`config.mk`:
```
export PLATFORM = ihp-sg13g2
export DESIGN_NAME = regfile_port_arbiter
export DESIGN_NICKNAME = d
export VERILOG_FILES = /design/src/rtl/regfile_arb_pkg.sv /design/src/rtl/rr_arbiter.sv /design/src/rtl/regfile_port_arbiter.sv
export SDC_FILE = /design/constraint.sdc
export NUM_CORES = 1
export LEC_CHECK = 0
export ABC_AREA = 1
export BUFFER_PORTS_ARGS = -buffer_cell sg13g2_buf_2
export CAP_MARGIN = 20
export CORE_UTILIZATION = 45
export CTS_BUF_LIST = sg13g2_buf_4 sg13g2_buf_8
export DETAILED_ROUTE_END_ITERATION = 8
export PLACE_DENSITY = 0.9
export SYNTH_ARGS = -nofsm -noshare
export SYNTH_HDL_FRONTEND = slang
export SYNTH_SLANG_ARGS = --single-unit
```
`constraint.sdc`:
```
create_clock -name clk -period 1.74 [get_ports clk]
set_input_delay 0.087 -clock clk [delete_from_list [all_inputs] [get_ports clk]]
set_output_delay 0.087 -clock clk [all_outputs]
set_load 0.01 [all_outputs]
```
`src/rtl/regfile_arb_pkg.sv`:
```
// regfile_arb_pkg: shared widths and request/response records for the register file port arbiter
package regfile_arb_pkg;
    localparam int RF_ADDR_W  = 4;
    localparam int RF_DATA_W  = 32;
    localparam int RF_NUM_REQ = 4;
    typedef struct packed {
        logic [1:0]           read_en;
        logic [RF_ADDR_W-1:0] raddr_0;
        logic [RF_ADDR_W-1:0] raddr_1;
        logic                 write_en;
        logic [RF_ADDR_W-1:0] waddr;
        logic [RF_DATA_W-1:0] wdata;
    } rf_req_t;
    typedef struct packed {
        logic                 valid;
        logic [RF_DATA_W-1:0] rdata_0;
        logic [RF_DATA_W-1:0] rdata_1;
    } rf_rsp_t;
endpackage

```
`src/rtl/rr_arbiter.sv`:
```
// rr_arbiter: one-hot grant to the first valid requester at or above the pointer, wrapping around
module rr_arbiter #(
    parameter int  NUM_REQ = 4,
    localparam int ID_W    = $clog2(NUM_REQ)
) (
    input  logic [NUM_REQ-1:0] i_valid,
    input  logic [ID_W-1:0]    i_ptr,
    output logic [NUM_REQ-1:0] o_grant,
    output logic [ID_W-1:0]    o_idx,
    output logic               o_any
);
    logic [NUM_REQ-1:0] w_rot;
    logic [ID_W-1:0]    w_off;
    logic [ID_W:0]      w_sum;
    // rotate so the pointer position lands at bit 0, then take the lowest set bit
    assign w_rot = NUM_REQ'({i_valid, i_valid} >> i_ptr);
    always_comb begin
        w_off = '0;
        for (int k = NUM_REQ - 1; k >= 0; k--) w_off = w_rot[k] ? ID_W'(k) : w_off;
    end
    assign w_sum   = {1'b0, i_ptr} + {1'b0, w_off};
    assign o_any   = |i_valid;
    assign o_idx   = !o_any ? '0 :
                     w_sum >= (ID_W+1)'(NUM_REQ) ? ID_W'(w_sum - (ID_W+1)'(NUM_REQ)) : w_sum[ID_W-1:0];
    assign o_grant = o_any ? NUM_REQ'(1) << o_idx : '0;
endmodule

```
`src/rtl/regfile_port_arbiter.sv`:
```
// regfile_port_arbiter: round-robin owner of the register file ports with a registered read response.
// Define RF_ARB_FWD_EN to return the granted request's own write data on a same-address read.
module regfile_port_arbiter
    import regfile_arb_pkg::*;
#(
    parameter int  NUM_REQ = RF_NUM_REQ,
    parameter int  ADDR_W  = RF_ADDR_W,
    parameter int  DATA_W  = RF_DATA_W,
    localparam int ID_W    = $clog2(NUM_REQ)
) (
    input  logic                      clk,
    input  logic                      reset_n,
    input  logic [NUM_REQ-1:0]        req_valid,
    output logic [NUM_REQ-1:0]        req_ready,
    input  logic [2*NUM_REQ-1:0]      req_read_en,
    input  logic [ADDR_W*NUM_REQ-1:0] req_raddr_0,
    input  logic [ADDR_W*NUM_REQ-1:0] req_raddr_1,
    input  logic [NUM_REQ-1:0]        req_write_en,
    input  logic [ADDR_W*NUM_REQ-1:0] req_waddr,
    input  logic [DATA_W*NUM_REQ-1:0] req_wdata,
    output logic                      rsp_valid,
    output logic [ID_W-1:0]           rsp_id,
    output logic [DATA_W-1:0]         rsp_rdata_0,
    output logic [DATA_W-1:0]         rsp_rdata_1,
    output logic [1:0]                rf_read_en,
    output logic [ADDR_W-1:0]         rf_raddr_0,
    output logic [ADDR_W-1:0]         rf_raddr_1,
    output logic                      rf_write_en,
    output logic [ADDR_W-1:0]         rf_waddr,
    output logic [DATA_W-1:0]         rf_wdata,
    input  logic [DATA_W-1:0]         rf_rdata_0,
    input  logic [DATA_W-1:0]         rf_rdata_1
);
    logic [NUM_REQ-1:0] w_valid;
    logic [NUM_REQ-1:0] w_grant;
    logic [ID_W-1:0]    w_idx;
    logic               w_any;
    logic [ID_W-1:0]    r_ptr;
    logic [ID_W-1:0]    r_rsp_id;
    rf_req_t            w_req [NUM_REQ];
    rf_req_t            w_sel;
    rf_rsp_t            r_rsp;
    logic               w_hit_0;
    logic               w_hit_1;
    logic [DATA_W-1:0]  w_rd_0;
    logic [DATA_W-1:0]  w_rd_1;

    for (genvar i = 0; i < NUM_REQ; i++) begin : g_req
        assign w_req[i] = '{read_en:  req_read_en[2*i +: 2],
                            raddr_0:  req_raddr_0[ADDR_W*i +: ADDR_W],
                            raddr_1:  req_raddr_1[ADDR_W*i +: ADDR_W],
                            write_en: req_write_en[i],
                            waddr:    req_waddr[ADDR_W*i +: ADDR_W],
                            wdata:    req_wdata[DATA_W*i +: DATA_W]};
    end

    // masking valids during reset keeps grants and register file writes off
    assign w_valid = reset_n ? req_valid : '0;

    rr_arbiter #(.NUM_REQ(NUM_REQ)) u_rr (
        .i_valid (w_valid),
        .i_ptr   (r_ptr),
        .o_grant (w_grant),
        .o_idx   (w_idx),
        .o_any   (w_any)
    );

    assign req_ready   = w_grant;
    assign w_sel       = w_any ? w_req[w_idx] : '0;
    assign rf_read_en  = w_sel.read_en;
    assign rf_raddr_0  = w_sel.raddr_0;
    assign rf_raddr_1  = w_sel.raddr_1;
    assign rf_write_en = w_sel.write_en;
    assign rf_waddr    = w_sel.waddr;
    assign rf_wdata    = w_sel.wdata;

`ifdef RF_ARB_FWD_EN
    assign w_hit_0 = w_sel.write_en && w_sel.waddr == w_sel.raddr_0;
    assign w_hit_1 = w_sel.write_en && w_sel.waddr == w_sel.raddr_1;
`else
    assign w_hit_0 = 1'b0;
    assign w_hit_1 = 1'b0;
`endif

    assign w_rd_0 = !w_sel.read_en[0] ? '0 : w_hit_0 ? w_sel.wdata : rf_rdata_0;
    assign w_rd_1 = !w_sel.read_en[1] ? '0 : w_hit_1 ? w_sel.wdata : rf_rdata_1;

    always_ff @(posedge clk) begin
        if (!reset_n) begin
            r_ptr    <= '0;
            r_rsp    <= '0;
            r_rsp_id <= '0;
        end else begin
            if (w_any) r_ptr <= w_idx == ID_W'(NUM_REQ - 1) ? '0 : w_idx + 1'b1;
            r_rsp    <= '{valid: w_any, rdata_0: w_rd_0, rdata_1: w_rd_1};
            r_rsp_id <= w_idx;
        end
    end

    assign rsp_valid   = r_rsp.valid;
    assign rsp_id      = r_rsp_id;
    assign rsp_rdata_0 = r_rsp.rdata_0;
    assign rsp_rdata_1 = r_rsp.rdata_1;
endmodule

```
==> results of run 1 <==
-- metrics by stage --
stage,utilization (%),instances,cell area [um^2],setup TNS [ns]
floorplan,-,747,9420,0
CTS,73.0,1209,13900,-9.11
global placement,67.5,1162,12900,-0.159
detailed placement,67.6,1163,12900,-3.09
finish,76.9,1228,14700,-28.90
global route,76.9,1228,14700,-42.99
-- worst reg2reg max path, delay by kind of cell, from the launching register on --
kind                   cells  stage delay [ns]
buffers and inverters      7             0.59
DFF                        1             0.24
and+or+nand+nor           11             1.05
-- registers in the layout, indices dropped and copies added, names as in the netlist --
register / cells
rsp_rdata_0: 32
rsp_valid: 1
rsp_rdata_1: 32
r_ptr: 2
rsp_id: 2
-- area by class of cell --
type | instances | area, um^2
Multi-Input combinational cell | 443 | 4230
Clock inverter | 11 | 59.9
Tie cell | 69 | 501
Clock buffer | 17 | 401
Timing Repair Buffer | 496 | 5400
Fill cell | 785 | 4410
Inverter | 123 | 691
Sequential cell | 69 | 3380
-- routing by layer --
| metal | part of all wire (%) | vias to the layer above | GRT usage [%] |
|---|---|---|---|
| Metal1 | - | 3128 | - |
| Metal2 | 50 | 2875 | 34.0 |
| Metal3 | 43 | 314 | 20.5 |
| Metal4 | 6.6 | 7 | 1.05 |
| Metal5 | 0.092 | - | 0 |
-- worst paths after layout --
check / startpoint / endpoint / cells after the start
worst min-delay path: rf_rdata_1[28] / rsp_rdata_1[28] / 3
worst max register to register: r_ptr[0] / rsp_rdata_1[3] / 18
worst min register to register: r_ptr[1] / r_ptr[1] / 2
worst max-delay path: r_ptr[0] / rf_raddr_0[2] / 18
-- Yosys cell counts --
| cell type | count |
|---|---|
| nand2_1 | 185 |
| nor3_1 | 6 |
| o21ai_1 | 47 |
| nor2_2 | 14 |
| nor4_1 | 1 |
| buf_2 | 7 |
| inv_2 | 3 |
| nor2_1 | 83 |
| nand3_1 | 20 |
| nand2_2 | 21 |
| buf_1 | 12 |
| a22oi_1 | 1 |
| buf_16 | 5 |
| nor4_2 | 1 |
| inv_8 | 1 |
| nor2b_1 | 1 |
| dfrbpq_1 | 69 |
| tiehi | 1 |
| buf_8 | 17 |
| a21oi_2 | 1 |
| inv_1 | 119 |
| nand3b_1 | 1 |
| buf_4 | 2 |
| nand4_1 | 3 |
| nor3_2 | 58 |
-- repair_timing --
action | in CTS | in global routing
pin swaps | 16 | 29
hold buffers | 0 | 2
endpoints found under the setup margin | 95 | 115
gates resized for setup | 56 | 83
endpoints found under the hold margin | 0 | 2
setup buffers | 19 | 20
-- report_power, final --
part | internal (W) | switching, W | total, W
clock network | 0.000729 | 0.000480 | 0.00121
logic | 0.00366 | 0.00336 | 0.00702
registers | 0.00292 | 0.000137 | 0.00306
total | 0.00732 | 0.00397 | 0.0113
-- cells by family after synthesis --
logic type | synth area share [%]
buffers and inverters | 16.7
AND/OR/NAND/NOR | 40.3
other | 0.0813
flip-flops | 37.9
AO/OA/AOI/OAI | 5.06
==> metrics.txt, run 1 <==
final cycle utilization of the critical path 122%; setup skew after layout between 0.004 and 0.005 ns; worst-skew pair later-pin latency between 0.2 and 0.25 ns; max-fanout violation count 1; drt total wl approximately 34 mm; Final HPWL DP approximately 26 mm; Max Cap Viol 0; # IOs 376; largest net degree at the start of global routing 17; post-layout net count 1,477; first-pass GRT wire length ~45 mm; Syn Area/Cell roughly 13 um^2; Worst-path clk slew about 0.030 ns; CTS sink count a little under 70; CP Cell Sequence nand3_1 -> nand3_1 -> nand2_2 -> inv_2 -> nand2_2 -> nand2_2 -> nand3_1 -> buf_1 -> nand3_1 -> inv_2 -> nor2_2 -> buf_8 -> buf_2 -> nand2_2 -> nand2_1 -> nor2_1 -> nor2_2 -> buf_2; Pleak 424 nW; CTS tree done; CP Data Required Time ~1.7 ns; violated checks max-fanout violations, negative setup slack; vias in the first global route ~5,900; Min-Delay Path Class in -> reg; Synth cell types 25; die area a little over 30,000 um^2; Rows 36; Worst Setup Start Kind flop; Final Power 0.0113 W; DRC viols 0; DRT iter0 DRCs 450; Mapped Cells approximately 680; Crit Path Max Fanout 6; worst path bufs/invs 6; final hold violation count 0; CP delay by family, top simple AND/OR/NAND/NOR gates; RSZ-0062 raised after global routing yes; Die Span X about 180 um; Via Count approximately 6,300; FF+latch count, synth 69; wl on Metal2 16.9 mm; Core Region 19,100 um^2; Global Route Usage Sum 13.5%; H-tree Lvls 4; Overflow after GRT 0; top post-synthesis cells by area dfrbpq_1 38%, nand2_1 15%, nor3_2 11%; final setup margin -0.375 ns; Crit. End Element output pin; area leader, netlist dfrbpq_1; Setup Slack @ Placement -0.118 ns; Metal3 WL post-DR 14.5 mm; die height around 180 um; Area Growth Syn to Fin 64.2%; CP Class reg -> out; Peak VDD IR around 0.013 V; Worst Tran Pin Value between 0.2 and 0.3 ns; Synth Cell Area 8930 um^2; Reg2Reg Setup Slack -0.28 ns; Antenna Violating Nets Remaining 0; Port Buffers 375; slowest cell on the critical path dfrbpq_2; fin. max-slew vios 0; Antenna Cells 0; initial antenna violation count 0; Worst slew margin about nine tenths; Tapcell Cnt 0; CTS buffer count 17; maximum root-to-sink buffer count 2; CTS root buffer buf_8; router iterations before antenna repair 5; maximum clock rate about 0.47 GHz; power per cell area between 700 and 800 nW/um^2; WHS between 0.01 and 0.015 ns; commonest cells after routing, fill and taps aside 390 x buf_2, 158 x nand2_1, 128 x inv_1; Vias/cell 5.15; largest stage delay on the critical path 0.24 ns; status complete, but fails checks; placer congestion estimate ~0.64; CP arrival 2.03 ns; Final setup violation count ~110; commonest non-fill, non-tap cell in the layout buf_2; fraction of layout cells with a size suffix above 1 between 40% and 50%; Seq/Total Area, Yosys 37.9%; top-area cell type share of the netlist area between 30% and 40%; wire length per cell about 27 um; WL Metal4 between 2 and 2.5 mm; synth warn 1; initial core utilization 46.8%; post-layout minimum cycle time 2.12 ns
Power figures use the tool's default switching activity.
==> inputs of run 2 (changes only) <==
Settings changed: PLACE_DENSITY 0.9 to 0.83.
==> metrics.txt, run 2 (synthesized netlist as in run 1, its figures left out) <==
CTS tree done; maximum clock rate between 0.5 and 0.6 GHz; Worst Tran Pin Value between 0.2 and 0.3 ns; Antenna Violating Nets Remaining 0; most used cell, CP nand2_2; min-delay src rf_rdata_1[29]; Antenna Cells 0; H-tree Lvls 4; CP Data Required Time approximately 1.7 ns; Worst-path clk slew approximately 0.030 ns; Worst Setup Start Kind flop; Rows 36; slowest cell on the critical path dfrbpq_2; wire length per cell roughly 27 um; Min-Delay Path Class in -> reg; Crit Path Max Fanout 8; Reg2Reg Setup Slack -0.16 ns; post-route cell area around 15,000 um^2; CP delay by family, top simple AND/OR/NAND/NOR gates; fin. max-slew vios 0; Port Buffers 375; largest stage delay on the critical path roughly 0.23 ns; final hold violation count 0; Global Route Usage Sum roughly an eighth; Peak VDD IR between 0.01 and 0.015 V; Overflow after GRT 0; Placed Area 12,900 um^2; Seq pwr share about a quarter; Crit. End Element output pin; Die Span X about 180 um; Setup Slack @ Placement -0.113 ns; post-layout net count ~1,500; Worst Hold End rsp_rdata_1[29]; status complete, but fails checks; CTS buffer count 17; cells on worst reg2reg path 18; wl on Metal2 between 15 and 20 mm; vias in the first global route 5,908; clock network fraction of total power just under 10%; first-pass GRT wire length between 40 and 50 mm; Metal3 WL post-DR ~14 mm; drt total wl 32.7 mm; Pleak 401 nW; share of power burned in combinational logic ~65%; maximum root-to-sink buffer count 2; Final HPWL DP 25.0 mm; router iterations before antenna repair 4; final cycle utilization of the critical path 114%; worst path bufs/invs 8; Vias/cell 5.01; Via Count slightly above 6,000; Layout fillers approximately 800; max-fanout violation count 1; CTS sink count between 60 and 70; Area Growth Syn to Fin 69.0%; RSZ-0062 raised after global routing yes; reg2reg start r_ptr[0]; area of the multi-input gates roughly 4400 um^2; die area just over 30,000 um^2; commonest non-fill, non-tap cell in the layout buf_2; setup skew after layout roughly 0.0055 ns; placer congestion estimate around 0.62; CP Cell Sequence inv_8 -> nand3_1 -> nand3_1 -> nand2_2 -> inv_2 -> nand2_2 -> nand2_2 -> nand3_1 -> nand3_1 -> buf_2 -> inv_2 -> nor2_2 -> buf_8 -> buf_16 -> buf_8 -> nand2_2 -> nand2_2 -> nor2_2 -> nor2_1 -> buf_2; worst-skew pair later-pin latency 0.22 ns; DRC viols 0; initial core utilization between 40% and 50%; Core Region 19,100 um^2; CP arrival around 1.9 ns; Max Cap Viol 0; hold path cells 3; WL Metal4 2.13 mm; violated checks max-fanout violations, negative setup slack; Sw Share between 30% and 40%; largest net degree at the start of global routing 17; Final setup violation count about 110; Final Power between 0.01 and 0.015 W; DRT iter0 DRCs 421; commonest cells after routing, fill and taps aside 389 x buf_2, 139 x nand2_1, 129 x inv_1; CTS root buffer buf_8; Worst slew margin between 80% and 90%; post-layout minimum cycle time between 1.5 and 2 ns; Tapcell Cnt 0; Hold-fix buffers, CTS 0; power per cell area about 800 nW/um^2; final setup margin -0.249 ns; Crit Reg-Reg Endpoint rsp_rdata_1[14]; initial antenna violation count 0; CP Class reg -> out; Int Pwr just under 0.008 W; fraction of layout cells with a size suffix above 1 52.9%; die height roughly 180 um; Reg area approximately 3400 um^2; Net Sw Power 0.00412 W; # IOs between 300 and 400
-- run 2: changes by cell type in the layout (fill, tap and decap cells not counted), sizes merged --
cell	delta
buf	+2
dlygate4sd3	-2
-- run 2: how the worst max path moves through the flow --
stage                   end  depth (start not counted)      from  slack, ns
2_1_floorplan  rf_wdata[17]                         19  r_ptr[0]       0.28
3_3_place_gp    rf_wdata[6]                         16  r_ptr[0]      -0.03
6_report       rf_wdata[29]                         20  r_ptr[0]      -0.25
3_5_place_dp   rf_wdata[31]                         17  r_ptr[0]      -0.11
4_1_cts         rf_wdata[2]                         18  r_ptr[0]      -0.20
5_1_grt        rf_wdata[29]                         19  r_ptr[0]      -0.45
-- run 2: final cells by class --
type                    count  area share (%)
flip-flops and latches     69            22.4
inverters                 123            4.57
tie cells                  69            3.32
repair buffers            496            37.6
clock inverters            11           0.397
clock buffers              17            2.66
multi-input cells         443            29.0
-- run 2: power by group through the flow --
stage / Sequential (W) / Combinational, W / Clock [W]
floorplan: 0.00314 / 0.00319 / 0
global placement: 0.00303 / 0.00501 / 0
detailed placement: 0.00305 / 0.00510 / 0
CTS: 0.00304 / 0.00650 / 0.00118
global route: 0.00308 / 0.00833 / 0.00127
finish: 0.00305 / 0.00781 / 0.00120
-- run 2: worst register-to-register path, delay by kind of cell (launching register included) --
kind	cells	stage delay [ns]
buf+inv	8	0.62
compound gates	1	0.13
simple gates	9	0.77
flops	1	0.24
-- run 2: per-layer routing --
| layer | vias up | global-route usage, % | share of wire (%) |
|---|---|---|---|
| Metal1 | 3126 | - | - |
| Metal2 | 2728 | 33.5 | 51 |
| Metal3 | 296 | 20.1 | 42 |
| Metal4 | 0 | 0.482 | 6.5 |
| Metal5 | - | 0 | 0 |
-- run 2: per-stage QoR --
stage | hold slack [ns] | utilization [%] | setup TNS (ns) | std cells
after floorplan | 0.175 | - | 0 | 747
after global placement | 0.239 | 67.9 | -0.0774 | 1164
after detailed placement | 0.241 | 67.9 | -2.84 | 1164
after CTS | 0.00879 | 74.5 | -8.59 | 1216
after global routing | 0.00569 | 79.1 | -32.67 | 1228
final | 0.0217 | 79.1 | -13.99 | 1228
-- run 2: repair_timing --
action / 4_1_cts / 5_1_grt
endpoints found under the hold margin: 0 / 0
endpoints found under the setup margin: 97 / 115
setup buffers: 27 / 16
resized for setup: 76 / 115
pin swaps: 21 / 36
==> inputs of run 3 (changes only) <==
Settings changed: CORE_MARGIN set to 20.
==> metrics.txt, run 3 (synthesized netlist as in run 1, its figures left out) <==
WL Metal4 1.33 mm; Worst Tran Pin Value 0.253 ns; Sw Share around 37%; RSZ-0062 raised after global routing yes; min-delay src rf_rdata_1[26]; status complete, but fails checks; die area between 30,000 and 40,000 um^2; router iterations before antenna repair 4; Net Sw Power between 0.003 and 0.004 W; Min-Delay Path Class in -> reg; Antenna Violating Nets Remaining 0; CTS tree done; fin. max-slew vios 0; Crit Path Max Fanout 7; wire length per cell approximately 27 um; CP arrival 1.90 ns; grt Metal3 use around 21%; Peak VDD IR ~0.012 V; Crit Reg-Reg Endpoint rsp_rdata_0[10]; Overflow after GRT 0; commonest non-fill, non-tap cell in the layout buf_2; post-layout net count between 1,000 and 1,500; DRC viols 0; final setup margin -0.245 ns; # IOs around 380; clock network fraction of total power 11.1%; Core Region approximately 19,000 um^2; CTS sink count roughly 70; fraction of layout cells with a size suffix above 1 a little over half; share of power burned in combinational logic between 60% and 70%; critical path launch point r_ptr[0]; CP Depth 16; Int Pwr slightly below 0.007 W; CTS root buffer buf_8; WHS about 0.019 ns; wl on Metal2 17.0 mm; placer congestion estimate 0.652; Pleak approximately 430 nW; Global Route Usage Sum approximately an eighth; Worst-path clk slew 0.03 ns; Max Cap Viol 0; CTS buffer count 17; GRT Metal2 Usage 32.4%; CP Data Required Time around 1.7 ns; CP delay by family, top simple AND/OR/NAND/NOR gates; Area Growth Syn to Fin 61.1%; Seq pwr share approximately 28%; setup skew after layout roughly 0.0033 ns; power per cell area approximately 750 nW/um^2; worst-skew pair later-pin latency between 0.2 and 0.25 ns; cells on worst reg2reg path 18; Layout Utilization 75.2%; reg2reg start r_ptr[0]; Tapcell Cnt 0; Antenna Cells 0; critical path endpoint rf_raddr_1[2]; Hold-fix buffers, CTS 0; GRT Metal4 Usage less than 1%; final cycle utilization of the critical path 114%; first-pass GRT wire length between 40 and 50 mm; final hold violation count 0; CP Class reg -> out; DRT iter0 DRCs approximately 380; Vias/cell approximately 5; maximum clock rate around 0.50 GHz; largest stage delay on the critical path 0.24 ns; Reg2Reg Setup Slack -0.14 ns; Port Buffers about 380; Worst slew margin 89.9%; Final HPWL DP around 26 mm; vias in the first global route roughly 5,900; Via Count ~6,000; H-tree Lvls 4; drt total wl about 33 mm; grt peak-use layer Metal2; commonest cells after routing, fill and taps aside 383 x buf_2, 128 x inv_1, 125 x nand2_1; Placed Area 12,800 um^2; violated checks max-fanout violations, negative setup slack; Metal3 WL post-DR 14.8 mm; slowest cell on the critical path dfrbpq_2; Die Span X roughly 180 um; Rows 36; most used cell, CP nand2_2; CP Cell Sequence nand3_1 -> nand3_1 -> nand2_2 -> nand2_2 -> nand3_1 -> nand2_2 -> buf_1 -> nand3_1 -> nand2_2 -> nand2_2 -> buf_8 -> buf_16 -> o21ai_1 -> nor2_2 -> nor2_2 -> buf_2; Final setup violation count ~110; largest net degree at the start of global routing 17; worst path bufs/invs 4; initial core utilization 46.7%; maximum root-to-sink buffer count 2; post-route cell area 14,400 um^2; max-fanout violation count 1; die height approximately 180 um; Worst Setup Start Kind flop; initial antenna violation count 0; post-layout minimum cycle time 1.99 ns; Crit. End Element output pin
==> run 3: cell count changes in the layout (fill, tap and decap cells not counted), moves of 2 or more <==
| cell | before | now |
|---|---|---|
| nor2_1 | 50 | 47 |
| buf_4 | 3 | 12 |
| nor2_2 | 47 | 50 |
| buf_1 | 49 | 51 |
| buf_8 | 51 | 38 |
| nand2_1 | 139 | 125 |
| buf_2 | 389 | 383 |
| buf_16 | 21 | 9 |
| nand2_2 | 67 | 81 |
==> run 3: worst min-delay path by stage <==
stage / end / slack, ns / cells after the start
CTS: rsp_rdata_1[24] / 0.01 / 3
detailed placement: rsp_rdata_0[4] / 0.24 / 3
global placement: rsp_rdata_1[0] / 0.24 / 3
finish: rsp_rdata_1[26] / 0.02 / 3
floorplan: rsp_rdata_0[2] / 0.17 / 2
global route: rsp_rdata_1[26] / 0.007 / 3
==> run 3: routing by layer <==
metal | up-vias | part of all wire (%)
Metal3 | 229 | 45
Metal2 | 2718 | 51
Metal1 | 3081 | -
Metal4 | 0 | 4.0
Metal5 | - | 0
==> run 3: worst min-delay path, delay by kind of cell <==
| family | cells | cell delay [ns] |
|---|---|---|
| buffers and inverters | 2 | 0.10 |
| AND/OR/NAND/NOR | 1 | 0.03 |
==> run 3: power by group through the flow <==
stage | logic [W] | registers, W | clock network, W
final | 0.00654 | 0.00304 | 0.00120
after global routing | 0.00702 | 0.00307 | 0.00126
after CTS | 0.00588 | 0.00304 | 0.00120
after detailed placement | 0.00491 | 0.00304 | 0
after global placement | 0.00480 | 0.00303 | 0
after floorplan | 0.00319 | 0.00314 | 0
==> run 3: cell type report <==
class | instances | area (um^2)
fill | 863 | 4750
timing repair buffer | 476 | 4920
clock inverter | 11 | 59.9
inverter | 123 | 691
tie | 69 | 501
sequential | 69 | 3380
multi-input combinational | 443 | 4430
clock buffer | 17 | 401
==> run 3: through the flow <==
stage	setup TNS [ns]	total power, W	worst slack [ns]	std cells
floorplan	0	0.00632	0.278	747
global placement	-0.927	0.00783	-0.0754	1153
detailed placement	-6.20	0.00795	-0.149	1153
CTS	-6.65	0.0101	-0.167	1202
global route	-30.67	0.0113	-0.409	1208
finish	-13.83	0.0108	-0.245	1208
==> run 3: repair_timing <==
item | CTS | global route
endpoints found under the setup margin | 111 | 116
endpoints found under the hold margin | 0 | 0
resized for setup | 113 | 59
pin swaps | 30 | 25
setup buffers | 23 | 6
